**src/rtl/usr_shift_controller_pkg.sv**
```systemverilog
// -----------------------------------------------------------------------------
// usr_shift_controller_pkg
// Shared definitions for the universal-shift-register command sequencer:
//   - command opcode encodings (ROR / SLL / PASS / CLEAR)
//   - shift-register mode select constants (HOLD / ROTR / SHL / LOAD)
//   - sequencer FSM state encoding
//   - helper mapping a shift opcode to the register mode that performs it
// -----------------------------------------------------------------------------
package usr_shift_controller_pkg;

    // Command opcodes as presented on cmd_op
    localparam logic [1:0] OP_ROR   = 2'b00;
    localparam logic [1:0] OP_SLL   = 2'b01;
    localparam logic [1:0] OP_PASS  = 2'b10;
    localparam logic [1:0] OP_CLEAR = 2'b11;

    // Mode select values understood by the universal shift register
    localparam logic [1:0] USR_HOLD = 2'b00;
    localparam logic [1:0] USR_ROTR = 2'b01;
    localparam logic [1:0] USR_SHL  = 2'b10;
    localparam logic [1:0] USR_LOAD = 2'b11;

    typedef enum logic [2:0] {
        ST_IDLE  = 3'd0,
        ST_LOAD  = 3'd1,
        ST_SHIFT = 3'd2,
        ST_CLR   = 3'd3,
        ST_RESP  = 3'd4
    } state_e;

    // Register mode that applies one step of the given shift opcode.
    // Non-shift opcodes map to HOLD so a stray call can never disturb the register.
    function automatic logic [1:0] shift_mode(input logic [1:0] op);
        logic [1:0] mode;
        case (op)
            OP_ROR:  mode = USR_ROTR;
            OP_SLL:  mode = USR_SHL;
            default: mode = USR_HOLD;
        endcase
        return mode;
    endfunction

endpackage

```
**src/rtl/usr_shift_cmd_buf.sv**
```systemverilog
// -----------------------------------------------------------------------------
// usr_shift_cmd_buf
// One-entry command buffer used when USR_SHIFT_CTRL_CMD_BUF_EN is defined.
// Holds op/amt/data of a command accepted while the sequencer is busy.
// A write and a read on the same edge leave the buffer full with the new entry.
// Ports:
//   clk, Rst_n        clock, asynchronous active-low reset (clears full)
//   wr_en             store wr_op/wr_amt/wr_data
//   rd_en             consume the stored entry
//   wr_op/amt/data    entry to store
//   full              entry present
//   rd_op/amt/data    stored entry (registered)
// -----------------------------------------------------------------------------
module usr_shift_cmd_buf #(
    parameter int WIDTH = 8,
    parameter int AMT_W = 3
) (
    input  logic             clk,
    input  logic             Rst_n,
    input  logic             wr_en,
    input  logic             rd_en,
    input  logic [1:0]       wr_op,
    input  logic [AMT_W-1:0] wr_amt,
    input  logic [WIDTH-1:0] wr_data,
    output logic             full,
    output logic [1:0]       rd_op,
    output logic [AMT_W-1:0] rd_amt,
    output logic [WIDTH-1:0] rd_data
);

    logic             full_r;
    logic [1:0]       op_r;
    logic [AMT_W-1:0] amt_r;
    logic [WIDTH-1:0] data_r;

    // Entry storage and occupancy; a write wins over a simultaneous read
    always_ff @(posedge clk or negedge Rst_n) begin
        if (!Rst_n) begin
            full_r <= 1'b0;
            op_r   <= 2'b00;
            amt_r  <= '0;
            data_r <= '0;
        end else if (wr_en) begin
            full_r <= 1'b1;
            op_r   <= wr_op;
            amt_r  <= wr_amt;
            data_r <= wr_data;
        end else if (rd_en) begin
            full_r <= 1'b0;
        end else begin
            full_r <= full_r;
        end
    end

    assign full    = full_r;
    assign rd_op   = op_r;
    assign rd_amt  = amt_r;
    assign rd_data = data_r;

endmodule

```
**src/rtl/usr_shift_controller.sv**
```systemverilog
// -----------------------------------------------------------------------------
// usr_shift_controller
// Command sequencer for an external universal shift register. Each accepted
// command parallel-loads its operand, applies cmd_amt rotate/shift steps (or a
// single synchronous clear) and returns the register contents on a
// valid/ready response channel.
//
// Optional build macro: USR_SHIFT_CTRL_CMD_BUF_EN
//   Adds a one-entry command buffer so a new command may be accepted while a
//   previous one is in flight; the buffered command launches on the response
//   handshake edge, skipping IDLE. cmd_ready is then ~buffer_full.
//
// Ports:
//   clk, Rst_n                 clock, asynchronous active-low reset
//   cmd_valid/cmd_ready        command handshake
//   cmd_op/cmd_amt/cmd_data    opcode, step count, operand
//   usr_sel/usr_datain/usr_clr mode select, load value, sync clear (registered)
//   usr_dataout                shift register contents
//   rsp_valid/rsp_ready        response handshake
//   rsp_data                   result (shift register contents)
// -----------------------------------------------------------------------------
module usr_shift_controller
    import usr_shift_controller_pkg::*;
#(
    parameter int WIDTH = 8,
    parameter int AMT_W = 3
) (
    input  logic             clk,
    input  logic             Rst_n,
    input  logic             cmd_valid,
    output logic             cmd_ready,
    input  logic [1:0]       cmd_op,
    input  logic [AMT_W-1:0] cmd_amt,
    input  logic [WIDTH-1:0] cmd_data,
    output logic [1:0]       usr_sel,
    output logic [WIDTH-1:0] usr_datain,
    output logic             usr_clr,
    input  logic [WIDTH-1:0] usr_dataout,
    output logic             rsp_valid,
    input  logic             rsp_ready,
    output logic [WIDTH-1:0] rsp_data
);

    localparam logic [AMT_W-1:0] CNT_ZERO = '0;
    localparam logic [AMT_W-1:0] CNT_ONE  = AMT_W'(1);

    state_e           state_r;
    logic [AMT_W-1:0] cnt_r;
    logic [1:0]       op_r;
    logic [AMT_W-1:0] amt_r;
    logic [WIDTH-1:0] data_r;
    logic [1:0]       usr_sel_r;
    logic             usr_clr_r;
    logic             rsp_valid_r;

    // Command launch: when a command starts this edge, and where it comes from
    logic             start_s;
    logic [1:0]       src_op_s;
    logic [AMT_W-1:0] src_amt_s;
    logic [WIDTH-1:0] src_data_s;

    // First state/outputs of a launched command
    state_e           launch_state_s;
    logic [1:0]       launch_sel_s;
    logic             launch_clr_s;

`ifdef USR_SHIFT_CTRL_CMD_BUF_EN
    logic             buf_full_s;
    logic             buf_wr_s;
    logic             buf_rd_s;
    logic [1:0]       buf_op_s;
    logic [AMT_W-1:0] buf_amt_s;
    logic [WIDTH-1:0] buf_data_s;

    usr_shift_cmd_buf #(
        .WIDTH (WIDTH),
        .AMT_W (AMT_W)
    ) u_cmd_buf (
        .clk     (clk),
        .Rst_n   (Rst_n),
        .wr_en   (buf_wr_s),
        .rd_en   (buf_rd_s),
        .wr_op   (cmd_op),
        .wr_amt  (cmd_amt),
        .wr_data (cmd_data),
        .full    (buf_full_s),
        .rd_op   (buf_op_s),
        .rd_amt  (buf_amt_s),
        .rd_data (buf_data_s)
    );

    // IDLE takes commands straight from the bus; while busy they park in the
    // buffer and a full buffer launches on the response handshake edge.
    always_comb begin
        start_s    = 1'b0;
        buf_wr_s   = 1'b0;
        buf_rd_s   = 1'b0;
        src_op_s   = cmd_op;
        src_amt_s  = cmd_amt;
        src_data_s = cmd_data;
        if (state_r == ST_IDLE) begin
            start_s = cmd_valid & ~buf_full_s;
        end else begin
            buf_wr_s   = cmd_valid & ~buf_full_s;
            buf_rd_s   = (state_r == ST_RESP) & rsp_ready & buf_full_s;
            start_s    = buf_rd_s;
            src_op_s   = buf_op_s;
            src_amt_s  = buf_amt_s;
            src_data_s = buf_data_s;
        end
    end

    assign cmd_ready = ~buf_full_s;
`else
    logic cmd_ready_r;

    // Commands are only taken from the bus in IDLE
    always_comb begin
        start_s    = (state_r == ST_IDLE) & cmd_valid & cmd_ready_r;
        src_op_s   = cmd_op;
        src_amt_s  = cmd_amt;
        src_data_s = cmd_data;
    end

    // Registered cmd_ready: drops on accept, rises on the response handshake
    always_ff @(posedge clk or negedge Rst_n) begin
        if (!Rst_n) begin
            cmd_ready_r <= 1'b1;
        end else if (start_s) begin
            cmd_ready_r <= 1'b0;
        end else if ((state_r == ST_RESP) && rsp_ready) begin
            cmd_ready_r <= 1'b1;
        end else begin
            cmd_ready_r <= cmd_ready_r;
        end
    end

    assign cmd_ready = cmd_ready_r;
`endif

    // CLEAR goes straight to the clear pulse; everything else loads first
    always_comb begin
        if (src_op_s == OP_CLEAR) begin
            launch_state_s = ST_CLR;
            launch_sel_s   = USR_HOLD;
            launch_clr_s   = 1'b1;
        end else begin
            launch_state_s = ST_LOAD;
            launch_sel_s   = USR_LOAD;
            launch_clr_s   = 1'b0;
        end
    end

    // Sequencer FSM; every register-facing output is set on the edge that
    // enters the state it belongs to, so outputs never depend on cmd_*/rsp_ready
    // combinationally.
    always_ff @(posedge clk or negedge Rst_n) begin
        if (!Rst_n) begin
            state_r     <= ST_IDLE;
            cnt_r       <= '0;
            op_r        <= 2'b00;
            amt_r       <= '0;
            data_r      <= '0;
            usr_sel_r   <= USR_HOLD;
            usr_clr_r   <= 1'b0;
            rsp_valid_r <= 1'b0;
        end else begin
            case (state_r)
                ST_IDLE: begin
                    if (start_s) begin
                        op_r      <= src_op_s;
                        amt_r     <= src_amt_s;
                        data_r    <= src_data_s;
                        state_r   <= launch_state_s;
                        usr_sel_r <= launch_sel_s;
                        usr_clr_r <= launch_clr_s;
                    end else begin
                        state_r   <= ST_IDLE;
                        usr_sel_r <= USR_HOLD;
                        usr_clr_r <= 1'b0;
                    end
                end
                ST_LOAD: begin
                    // Register takes usr_datain at this edge
                    cnt_r <= amt_r;
                    if ((op_r == OP_PASS) || (amt_r == CNT_ZERO)) begin
                        state_r     <= ST_RESP;
                        usr_sel_r   <= USR_HOLD;
                        rsp_valid_r <= 1'b1;
                    end else begin
                        state_r   <= ST_SHIFT;
                        usr_sel_r <= shift_mode(op_r);
                    end
                end
                ST_SHIFT: begin
                    // The edge seen with cnt_r==1 applies the last step
                    cnt_r <= cnt_r - CNT_ONE;
                    if (cnt_r <= CNT_ONE) begin
                        state_r     <= ST_RESP;
                        usr_sel_r   <= USR_HOLD;
                        rsp_valid_r <= 1'b1;
                    end else begin
                        state_r   <= ST_SHIFT;
                        usr_sel_r <= shift_mode(op_r);
                    end
                end
                ST_CLR: begin
                    state_r     <= ST_RESP;
                    usr_clr_r   <= 1'b0;
                    usr_sel_r   <= USR_HOLD;
                    rsp_valid_r <= 1'b1;
                end
                ST_RESP: begin
                    if (rsp_ready) begin
                        rsp_valid_r <= 1'b0;
                        if (start_s) begin
                            op_r      <= src_op_s;
                            amt_r     <= src_amt_s;
                            data_r    <= src_data_s;
                            state_r   <= launch_state_s;
                            usr_sel_r <= launch_sel_s;
                            usr_clr_r <= launch_clr_s;
                        end else begin
                            state_r   <= ST_IDLE;
                            usr_sel_r <= USR_HOLD;
                        end
                    end else begin
                        state_r     <= ST_RESP;
                        usr_sel_r   <= USR_HOLD;
                        rsp_valid_r <= 1'b1;
                    end
                end
                default: begin
                    state_r     <= ST_IDLE;
                    cnt_r       <= '0;
                    usr_sel_r   <= USR_HOLD;
                    usr_clr_r   <= 1'b0;
                    rsp_valid_r <= 1'b0;
                end
            endcase
        end
    end

    assign usr_sel    = usr_sel_r;
    assign usr_datain = data_r;
    assign usr_clr    = usr_clr_r;
    assign rsp_valid  = rsp_valid_r;
    // The register holds in RESP, so its contents are the result
    assign rsp_data   = usr_dataout;

endmodule

```
**config.mk**
```make
export PLATFORM = asap7
export DESIGN_NAME = usr_shift_controller
export DESIGN_NICKNAME = d
export VERILOG_FILES = /design/src/rtl/usr_shift_controller_pkg.sv /design/src/rtl/usr_shift_cmd_buf.sv /design/src/rtl/usr_shift_controller.sv
export SDC_FILE = /design/constraint.sdc
export NUM_CORES = 1
export LEC_CHECK = 0
export BUFFER_PORTS_ARGS = -buffer_cell BUFx4_ASAP7_75t_R
export CAP_MARGIN = 15
export CORE_MARGIN = 2.5
export CORE_UTILIZATION = 35
export CORNER = BC
export CTS_CLUSTER_SIZE = 10
export DETAILED_ROUTE_END_ITERATION = 6
export SYNTH_ARGS = -nofsm -noshare
export SYNTH_HDL_FRONTEND = slang
export SYNTH_SLANG_ARGS = --single-unit
```
**constraint.sdc**
```tcl
# times in ps, capacitances in fF
create_clock -name clk -period 210 [get_ports clk]
set_input_delay 42 -clock clk [delete_from_list [all_inputs] [get_ports clk]]
set_output_delay 42 -clock clk [all_outputs]
set_load 2 [all_outputs]
```
==> summary.txt, run 1 <==
Pwr
  – Clock power share: 9.7%
  – Logic pwr share: 50.5%
  – Psw: 284.7 µW
  – VDD IR max: 0.005182 V
  – PwrDens: 33650 nW/µm²
  – Net Sw Frac: 36.26%
  – Tot Pwr: 784.9 µW
  – Leakage: 11.25 nW
  – P_int: 500.3 µW
  – Sequential Power Share: 39.8%

Route
  – DRT Pass-1 Iters: 2
  – DRT Wirelength: 375 µm
  – Routed via count: 1219
  – DRC Markers: 0
  – Mean number of vias per cell: 5.323
  – Initial DRC count: 31
  – Routed Antenna Nets: 0
  – Wirelength per Cell: 1.638 µm

Global route
  – Largest net degree at the start of global routing: 25
  – GRT Total Usage: 3.122%
  – Grt total ovfl: 0
  – First-pass GRT wire length: 609 µm
  – Vias in the first global route: 1263

Die
  – Die W: 12.26 µm
  – Core ar.: 50.42 µm²
  – Initial Utilization: 36.58%
  – Die Span Y: 12.26 µm
  – Die ar.: 150.3 µm²
  – Io pins: 46
  – FP Rows: 26

Placement
  – PortBufs: 29
  – Post-DP HPWL: 307.1 µm
  – GPL Wtd Cong: 0.5217
  – Place WS: 35.29 ps

Critical path
  – FF-to-FF Start: state_r[0]
  – R2r worst-path depth: 5
  – Worst EP required: 234 ps
  – Reg2reg end: usr_sel[0]
  – CP Capture Type: flop
  – Top delay family on crit path: flip-flops
  – Reg2Reg Setup Slack: 30 ps
  – Buf/Inv on CP: 1
  – Startpoint types: flop
  – CP max stage cell: DFFASRHQNx1
  – Critical path cell sequence: NAND2x2 > OR4x2 > BUFx3 > AOI21x1 > AO21x1
  – Worst path max stage delay: 64 ps
  – Critical setup path kind: reg2reg
  – Critical Path AT: 205 ps
  – CP Max Fanout: 13

Clock network
  – CTS Buffer Depth: 2
  – TritonCTS Buffers: 3
  – Worst skew pair latency: 36 ps
  – CTS tree: built
  – Hold buffer count at cts: 0
  – CTS sink count: 24
  – Clock-pin slew on the worst setup and hold paths: 31 ps
  – CTS H-tree depth: 1
  – Root buf cell: BUFx2
  – Post-cts sizing count: 0
  – Total setup buffers inserted after CTS: 0

Min path
  – Min-delay worst type: in2async

Synth
  – Synthesized flop and latch total: 24
  – FFs w/ async S/R, synth: 100.0%
  – Ys flop type: DFFASRHQNx1
  – Synth warn: 1
  – Main combinational cell family by area after synthesis: compound AO/OA/AOI/OAI gates
  – Post-synthesis cell count: 130
  – Post-synthesis adder-cell area fraction: 0%
  – Yosys cell types: 29
  – Simple-gate share of the synthesized area: 17.15%
  – Xor and xnor area share after synthesis: 1.739%
  – Post-synthesis compound-gate area fraction: 19.60%
  – Synthesized area per cell: 0.1419 µm²
  – Post-Syn Area: 18.44 µm²
  – Post-synthesis sequential area ratio: 49.33%

STA
  – Fmax: 5.544 GHz
  – TNS Setup: 0 ps
  – Final setup violation count: 0
  – Final Cycle Share: 85.90%
  – Slew headroom: 84.83%
  – Worst Tran Pin Value: 48.54 ps
  – Clk_skew: 3.393 ps
  – Slew Viols, Final: 0
  – Hold Slack: 6.879 ps
  – Fin. Hold Viols: 0
  – Min Clock Period, post-route: 180.4 ps
  – RSZ-0062 raised after global routing: false
  – Final worst slack: 29.62 ps

Run status
  – Status: completed

Finish
  – Number of diodes: 0
  – Layout cell share with drive strength beyond 1: 36.16%
  – Commonest non-fill, non-tap cell in the layout: BUFx4
  – Area Overhead vs Synth: 26.48%
  – Most frequent cells in the layout: BUFx4, DFFASRHQNx1, TIEHIx1, INVx1, AO21x1
  – Fin nets: 203

Flow run
  – # Max-Cap Violations: 0
[cells in the mapped netlist, types with 2 or more instances]
library cell  instances  area share, %
OA21x2                4            2.2
AND3x1                8            3.8
BUFx2                 9            3.6
AOI21x1               4            2.5
NOR2x1                4            1.9
AO32x1                2            1.3
NAND2x1               3            1.4
AND2x2               10            4.7
DFFASRHQNx1          24             49
AND2x4                2            1.6
AO21x2                4            2.2
OR2x2                 2           0.95
AO21x1               16            7.6
AO221x1               2            1.6
INVx1                22            5.2
[cell type report]
class                      instances  area [µm²]
fill                             273       27.09
sequential                        24       9.098
multi-input combinational         70       7.100
timing repair buffer              32       3.222
tap                               52       1.516
inverter                          23       1.050
tie                               24       1.050
clock buffer                       3      0.2187
clock inverter                     1     0.07290
[through the flow]
stage	util, %	instances	instance area (µm²)
CTS	46.27	229	23.33
floorplan	-	153	19.45
finish	46.27	229	23.33
global route	46.27	229	23.33
global placement	45.69	225	23.04
detailed placement	45.69	225	23.04
[registers in the layout, summed over array words and instances (netlist names)]
signal	count
amt_r	3
cmd_ready	1
cnt_r	3
op_r	2
rsp_valid	1
state_r	3
usr_clr	1
usr_datain	8
usr_sel	2
[metal layers]
| metal | GRT usage [%] | wire, µm | up-vias |
|---|---|---|---|
| M7 | 0 | 0 | - |
| M6 | 0 | 0 | 0 |
| M5 | 1.712 | 36 | 0 |
| M4 | 1.809 | 36 | 33 |
| M3 | 6.084 | 175 | 60 |
| M2 | 5.711 | 126 | 646 |
| M1 | - | - | 480 |
[worst max path at each step]
stage / start / endpoint / slack (ps) / cells after the start
finish: state_r[0] / usr_sel[0] / 30 / 5
global route: state_r[0] / usr_sel[1] / 25 / 5
CTS: state_r[0] / usr_sel[1] / 30 / 5
detailed placement: state_r[0] / usr_sel[1] / 35 / 5
global placement: state_r[0] / amt_r[1] / 37 / 5
floorplan: state_r[0] / usr_datain[0] / 36 / 6
[power groups by stage]
stage | sequential (mW) | clock [mW] | combinational (mW)
floorplan | 0.311 | 0 | 0.308
global route | 0.318 | 0.0841 | 0.418
global placement | 0.318 | 0 | 0.396
CTS | 0.313 | 0.0793 | 0.401
finish | 0.312 | 0.0762 | 0.397
detailed placement | 0.319 | 0 | 0.400
[logic make-up after synthesis]
group	Yosys count
other	1
flip-flops	24
AO/OA/AOI/OAI	35
XOR/XNOR	2
AND/OR/NAND/NOR	33
buffers and inverters	35
No activity file was read; power rests on OpenSTA's default activity.
==> run 2, diff against run 1 <==
ABC_AREA = 1   (was not set)
==> summary.txt, run 2 <==
STA
  – Hold Slack: 5.775 ps
  – Final setup violation count: 0
  – Final worst slack: 31.73 ps
  – TNS Setup: 0 ps
  – Clk_skew: 2.991 ps
  – RSZ-0062 raised after global routing: false
  – Slew Viols, Final: 0
  – Final Cycle Share: 84.89%
  – Min Clock Period, post-route: 178.3 ps
  – Fin. Hold Viols: 0
  – Slew headroom: 78.36%
  – Fmax: 5.610 GHz
  – Worst Tran Pin Value: 69.26 ps

Critical path
  – CP Max Fanout: 29
  – R2r worst-path depth: 5
  – CP Capture Type: flop
  – Reg2reg end: usr_sel[1]
  – Critical Path AT: 201 ps
  – Reg2Reg Setup Slack: 32 ps
  – CP max stage cell: DFFASRHQNx1
  – Critical path cell sequence: INVx2 > NOR2x2 > AND3x4 > NAND2x1 > OAI21x1
  – Worst Setup SP: state_r[1]
  – Worst EP required: 233 ps
  – Worst path max stage delay: 59 ps
  – Startpoint types: flop
  – FF-to-FF Start: state_r[1]
  – Critical setup path kind: reg2reg
  – CP endpoint: usr_sel[1]

Clock network
  – Total setup buffers inserted after CTS: 0
  – Clock-pin slew on the worst setup and hold paths: 30 ps
  – CTS tree: built
  – Root buf cell: BUFx2
  – Hold buffer count at cts: 0
  – TritonCTS Buffers: 3
  – CTS sink count: 24
  – Post-cts sizing count: 0
  – Worst skew pair latency: 36 ps
  – CTS H-tree depth: 1
  – CTS Buffer Depth: 2

Synth
  – Synth warn: 1
  – Post-synthesis adder-cell area fraction: 0%
  – Main combinational cell family by area after synthesis: simple AND/OR/NAND/NOR gates
  – Yosys cell types: 24
  – Post-synthesis cell count: 134
  – Synthesized area per cell: 0.1433 µm²
  – Simple-gate share of the synthesized area: 21.56%
  – Post-synthesis compound-gate area fraction: 17.08%
  – Area leader, netlist: DFFASRHQNx1
  – Synthesized flop and latch total: 24
  – Post-synthesis sequential area ratio: 47.38%
  – Post-Syn Area: 19.20 µm²
  – Top-count cell post-synth: NAND2x1
  – FFs w/ async S/R, synth: 100.0%
  – Ranking of synthesized cells by area: DFFASRHQNx1, NAND2x1, OAI21x1
  – Post-synth top cells: NAND2x1, DFFASRHQNx1, INVx1, OAI21x1, BUFx2
  – Top cell type's share of synthesized area: 47.38%
  – Ys flop type: DFFASRHQNx1
  – Xor and xnor area share after synthesis: 1.670%

Finish
  – Non-Filler Instances: 231
  – Final core utilization: 46.21%
  – Final instance area: 23.82 µm²
  – Max FFs per register: 8
  – Fin nets: 205
  – Most frequent cells in the layout: NAND2x1, BUFx4, DFFASRHQNx1, TIEHIx1, INVx1
  – Number of diodes: 0
  – Fillers: 282
  – Area Overhead vs Synth: 24.07%
  – Commonest non-fill, non-tap cell in the layout: NAND2x1
  – Layout cell share with drive strength beyond 1: 25.14%

Die
  – Die Span Y: 12.41 µm
  – Io pins: 46
  – Die ar.: 153.9 µm²
  – Initial Utilization: 37.25%
  – Core ar.: 51.55 µm²
  – FP Rows: 26
  – Die W: 12.41 µm

Route
  – Wirelength per Cell: 1.576 µm
  – M2 wire length: 110 µm
  – DRT Pass-1 Iters: 2
  – Routed Antenna Nets: 0
  – DRC Markers: 0
  – Mean number of vias per cell: 5.052
  – DRT Wirelength: 364 µm
  – Initial DRC count: 29
  – WL M3: 160 µm
  – Routed via count: 1167
  – WL M4: 65 µm

Global route
  – Vias in the first global route: 1170
  – First-pass GRT wire length: 583 µm
  – GRT Total Usage: 3.074%
  – Grt total ovfl: 0
  – Largest net degree at the start of global routing: 30

Placement
  – GPL Wtd Cong: 0.5049
  – Post-DP HPWL: 310.9 µm
  – PortBufs: 29
  – Dpl cells: 227
  – Place WS: 40.24 ps
  – DP Area: 23.43 µm²

Min path
  – Min-delay worst type: in2async

Pwr
  – PwrDens: 35390 nW/µm²
  – Tot Pwr: 843.2 µW
  – Leakage: 11.27 nW
  – VDD IR max: 0.004999 V

Run status
  – Status: completed

Flow run
  – # Max-Cap Violations: 0
## run 2: changes by cell type after synthesis, moves of 3 or more
cell / change
AO21x1: -11
AND2x2: -8
OAI21x1: +18
OA21x2: -3
AO21x2: -4
AND3x1: -6
NAND2x1: +27
## run 2: kinds of logic after synthesis
kind of cell           Yosys count
other                            1
AO/OA/AOI/OAI                   29
XOR/XNOR                         2
buffers and inverters           35
AND/OR/NAND/NOR                 43
flip-flops                      24
## run 2: worst min path at each step
stage,startpoint,depth (start not counted),endpoint,slack [ps]
final,Rst_n,1,cnt_r[2],6
after global routing,Rst_n,1,cnt_r[2],5
after CTS,Rst_n,1,cnt_r[1],9
after detailed placement,usr_datain[4],1,usr_datain[4],38
after global placement,usr_datain[5],1,usr_datain[5],38
after floorplan,Rst_n,0,cmd_ready,16
## run 2: critical path, delay by kind of cell (launching register included)
kind / cells / cell delay (ps)
DFF: 1 / 59
AOI/OAI and AO/OA: 1 / 8
buffers and inverters: 1 / 13
and+or+nand+nor: 3 / 73
## run 2: area by class of cell
| type | count | area (µm²) | share of cell area [%] |
|---|---|---|---|
| clock buffers | 4 | 0.3937 | 1.652 |
| multi-input cells | 74 | 7.742 | 32.50 |
| tie cells | 24 | 1.050 | 4.406 |
| inverters | 24 | 1.064 | 4.468 |
| well taps | 52 | 1.516 | 6.365 |
| flip-flops and latches | 24 | 9.098 | 38.19 |
| repair buffers | 29 | 2.960 | 12.42 |
## run 2: per-layer routing
metal | vias up | track usage, %
M6 | 0 | 0.08052
M3 | 55 | 5.377
M4 | 29 | 3.091
M7 | - | 0
M1 | 467 | -
M2 | 612 | 5.374
M5 | 4 | 1.444
## run 2: where the power goes
part	switching, mW	internal, mW
Sequential	0.0830	0.268
Clock	0.0529	0.0410
Combinational	0.201	0.198
==> run 3, diff against run 2 <==
clock period = 190 ps   (was 210 ps; I/O delays follow)
==> summary.txt, run 3 (synthesis gave the netlist of run 2 again) <==
Run status
  – Status: completed

Route
  – Routed Antenna Nets: 0
  – DRT Pass-1 Iters: 2
  – Wirelength per Cell: 1.552 µm
  – M2 wire length: 112 µm
  – DRC Markers: 0
  – Initial DRC count: 31
  – WL M3: 153 µm
  – Mean number of vias per cell: 5.112
  – Routed via count: 1186
  – DRT Wirelength: 360 µm
  – WL M4: 69 µm

Global route
  – GRT Total Usage: 3.006%
  – First-pass GRT wire length: 576 µm
  – Vias in the first global route: 1151
  – Largest net degree at the start of global routing: 25
  – Grt total ovfl: 0

Finish
  – Area Overhead vs Synth: 24.37%
  – Number of diodes: 0
  – Max FFs per register: 8
  – Fin nets: 207
  – Commonest non-fill, non-tap cell in the layout: NAND2x1
  – Layout cell share with drive strength beyond 1: 25.56%
  – Most frequent cells in the layout: NAND2x1, BUFx4, DFFASRHQNx1, TIEHIx1, INVx1
  – Final core utilization: 46.32%

Clock network
  – Total setup buffers inserted after CTS: 0
  – Worst skew pair latency: 35 ps
  – Root buf cell: BUFx2
  – Hold buffer count at cts: 0
  – CTS Buffer Depth: 2
  – Post-cts sizing count: 0
  – CTS H-tree depth: 1
  – CTS tree: built
  – TritonCTS Buffers: 3
  – CTS sink count: 24
  – Clock-pin slew on the worst setup and hold paths: 28 ps

STA
  – Worst Tran Pin Value: 58.69 ps
  – Hold Slack: 4.759 ps
  – TNS Setup: 0 ps
  – Final Cycle Share: 89.98%
  – Slew headroom: 81.66%
  – Min Clock Period, post-route: 171.0 ps
  – Final setup violation count: 0
  – Clk_skew: 2.947 ps
  – Slew Viols, Final: 0
  – RSZ-0062 raised after global routing: false
  – Fin. Hold Viols: 0
  – Fmax: 5.849 GHz

Die
  – Die Span Y: 12.41 µm
  – FP Rows: 26
  – Die ar.: 153.9 µm²
  – Die W: 12.41 µm
  – Initial Utilization: 37.25%
  – Io pins: 46
  – Core ar.: 51.55 µm²

Pwr
  – Net Sw Frac: 40.48%
  – Logic pwr share: 49.7%
  – P_int: 544.4 µW
  – Psw: 370.3 µW
  – Clock power share: 8.3%
  – Leakage: 11.46 nW
  – Sequential Power Share: 42.0%
  – PwrDens: 38300 nW/µm²
  – VDD IR max: 0.006143 V

Min path
  – Min-delay worst type: in2async

Critical path
  – Worst EP required: 222 ps
  – Critical setup path kind: reg2reg
  – Critical Path AT: 203 ps
  – CP Max Fanout: 23
  – Startpoint types: flop
  – CP Capture Type: flop

Placement
  – PortBufs: 29
  – Post-DP HPWL: 305.6 µm
  – GPL Wtd Cong: 0.4996

Flow run
  – # Max-Cap Violations: 0
==> run 3: critical path, stage by stage (launching register included) <==
cell and delay [ps]:
DFFASRHQNx1 58, NAND2x2 20, NOR2x2 13, AND3x4 32
NAND2x1 25, OAI21x1 11
==> run 3: cell type report <==
cell class | instances | area (µm²)
multi-input combinational | 74 | 7.742
inverter | 24 | 1.064
fill | 293 | 27.67
timing repair buffer | 31 | 3.193
clock buffer | 3 | 0.2187
tap | 52 | 1.516
sequential | 24 | 9.098
tie | 24 | 1.050
==> run 3: power by group through the flow <==
stage	Clock, mW	Sequential, mW	Combinational (mW)
2_1_floorplan	0	0.384	0.353
3_3_place_gp	0	0.390	0.455
3_5_place_dp	0	0.391	0.459
4_1_cts	0.0790	0.385	0.461
5_1_grt	0.0831	0.391	0.482
6_report	0.0759	0.384	0.455
==> run 3: stage by stage <==
stage               cells  power (mW)  instance area (µm²)  setup WS (ps)
floorplan             157      0.7368                20.21          32.99
global placement      229      0.8455                23.66          21.95
detailed placement    229      0.8503                23.66          20.53
CTS                   232      0.9247                23.88          18.00
global route          232      0.9554                23.88          12.84
finish                232      0.9147                23.88          19.03
==> run 3: path summary, 6_finish.rpt <==
kind                                     from       endpoint  slack (ps)  depth (start not counted)
worst max-delay path               state_r[0]     usr_sel[0]          19                          5
worst min-delay path                    Rst_n     usr_sel[0]           5                          1
worst max register to register     state_r[0]     usr_sel[0]          19                          5
worst min register to register  usr_datain[6]  usr_datain[6]          38                          1
max in group asynchronous               Rst_n      cmd_ready         151                          1
min in group clk                  cmd_data[7]  usr_datain[7]          18                          3
==> run 3: metal layers <==
metal	share of wire, %	GRT usage, %
M2	31	5.217
M3	43	5.218
M4	19	3.222
M5	6.7	1.310
M6	0	0.08052
M7	0	0
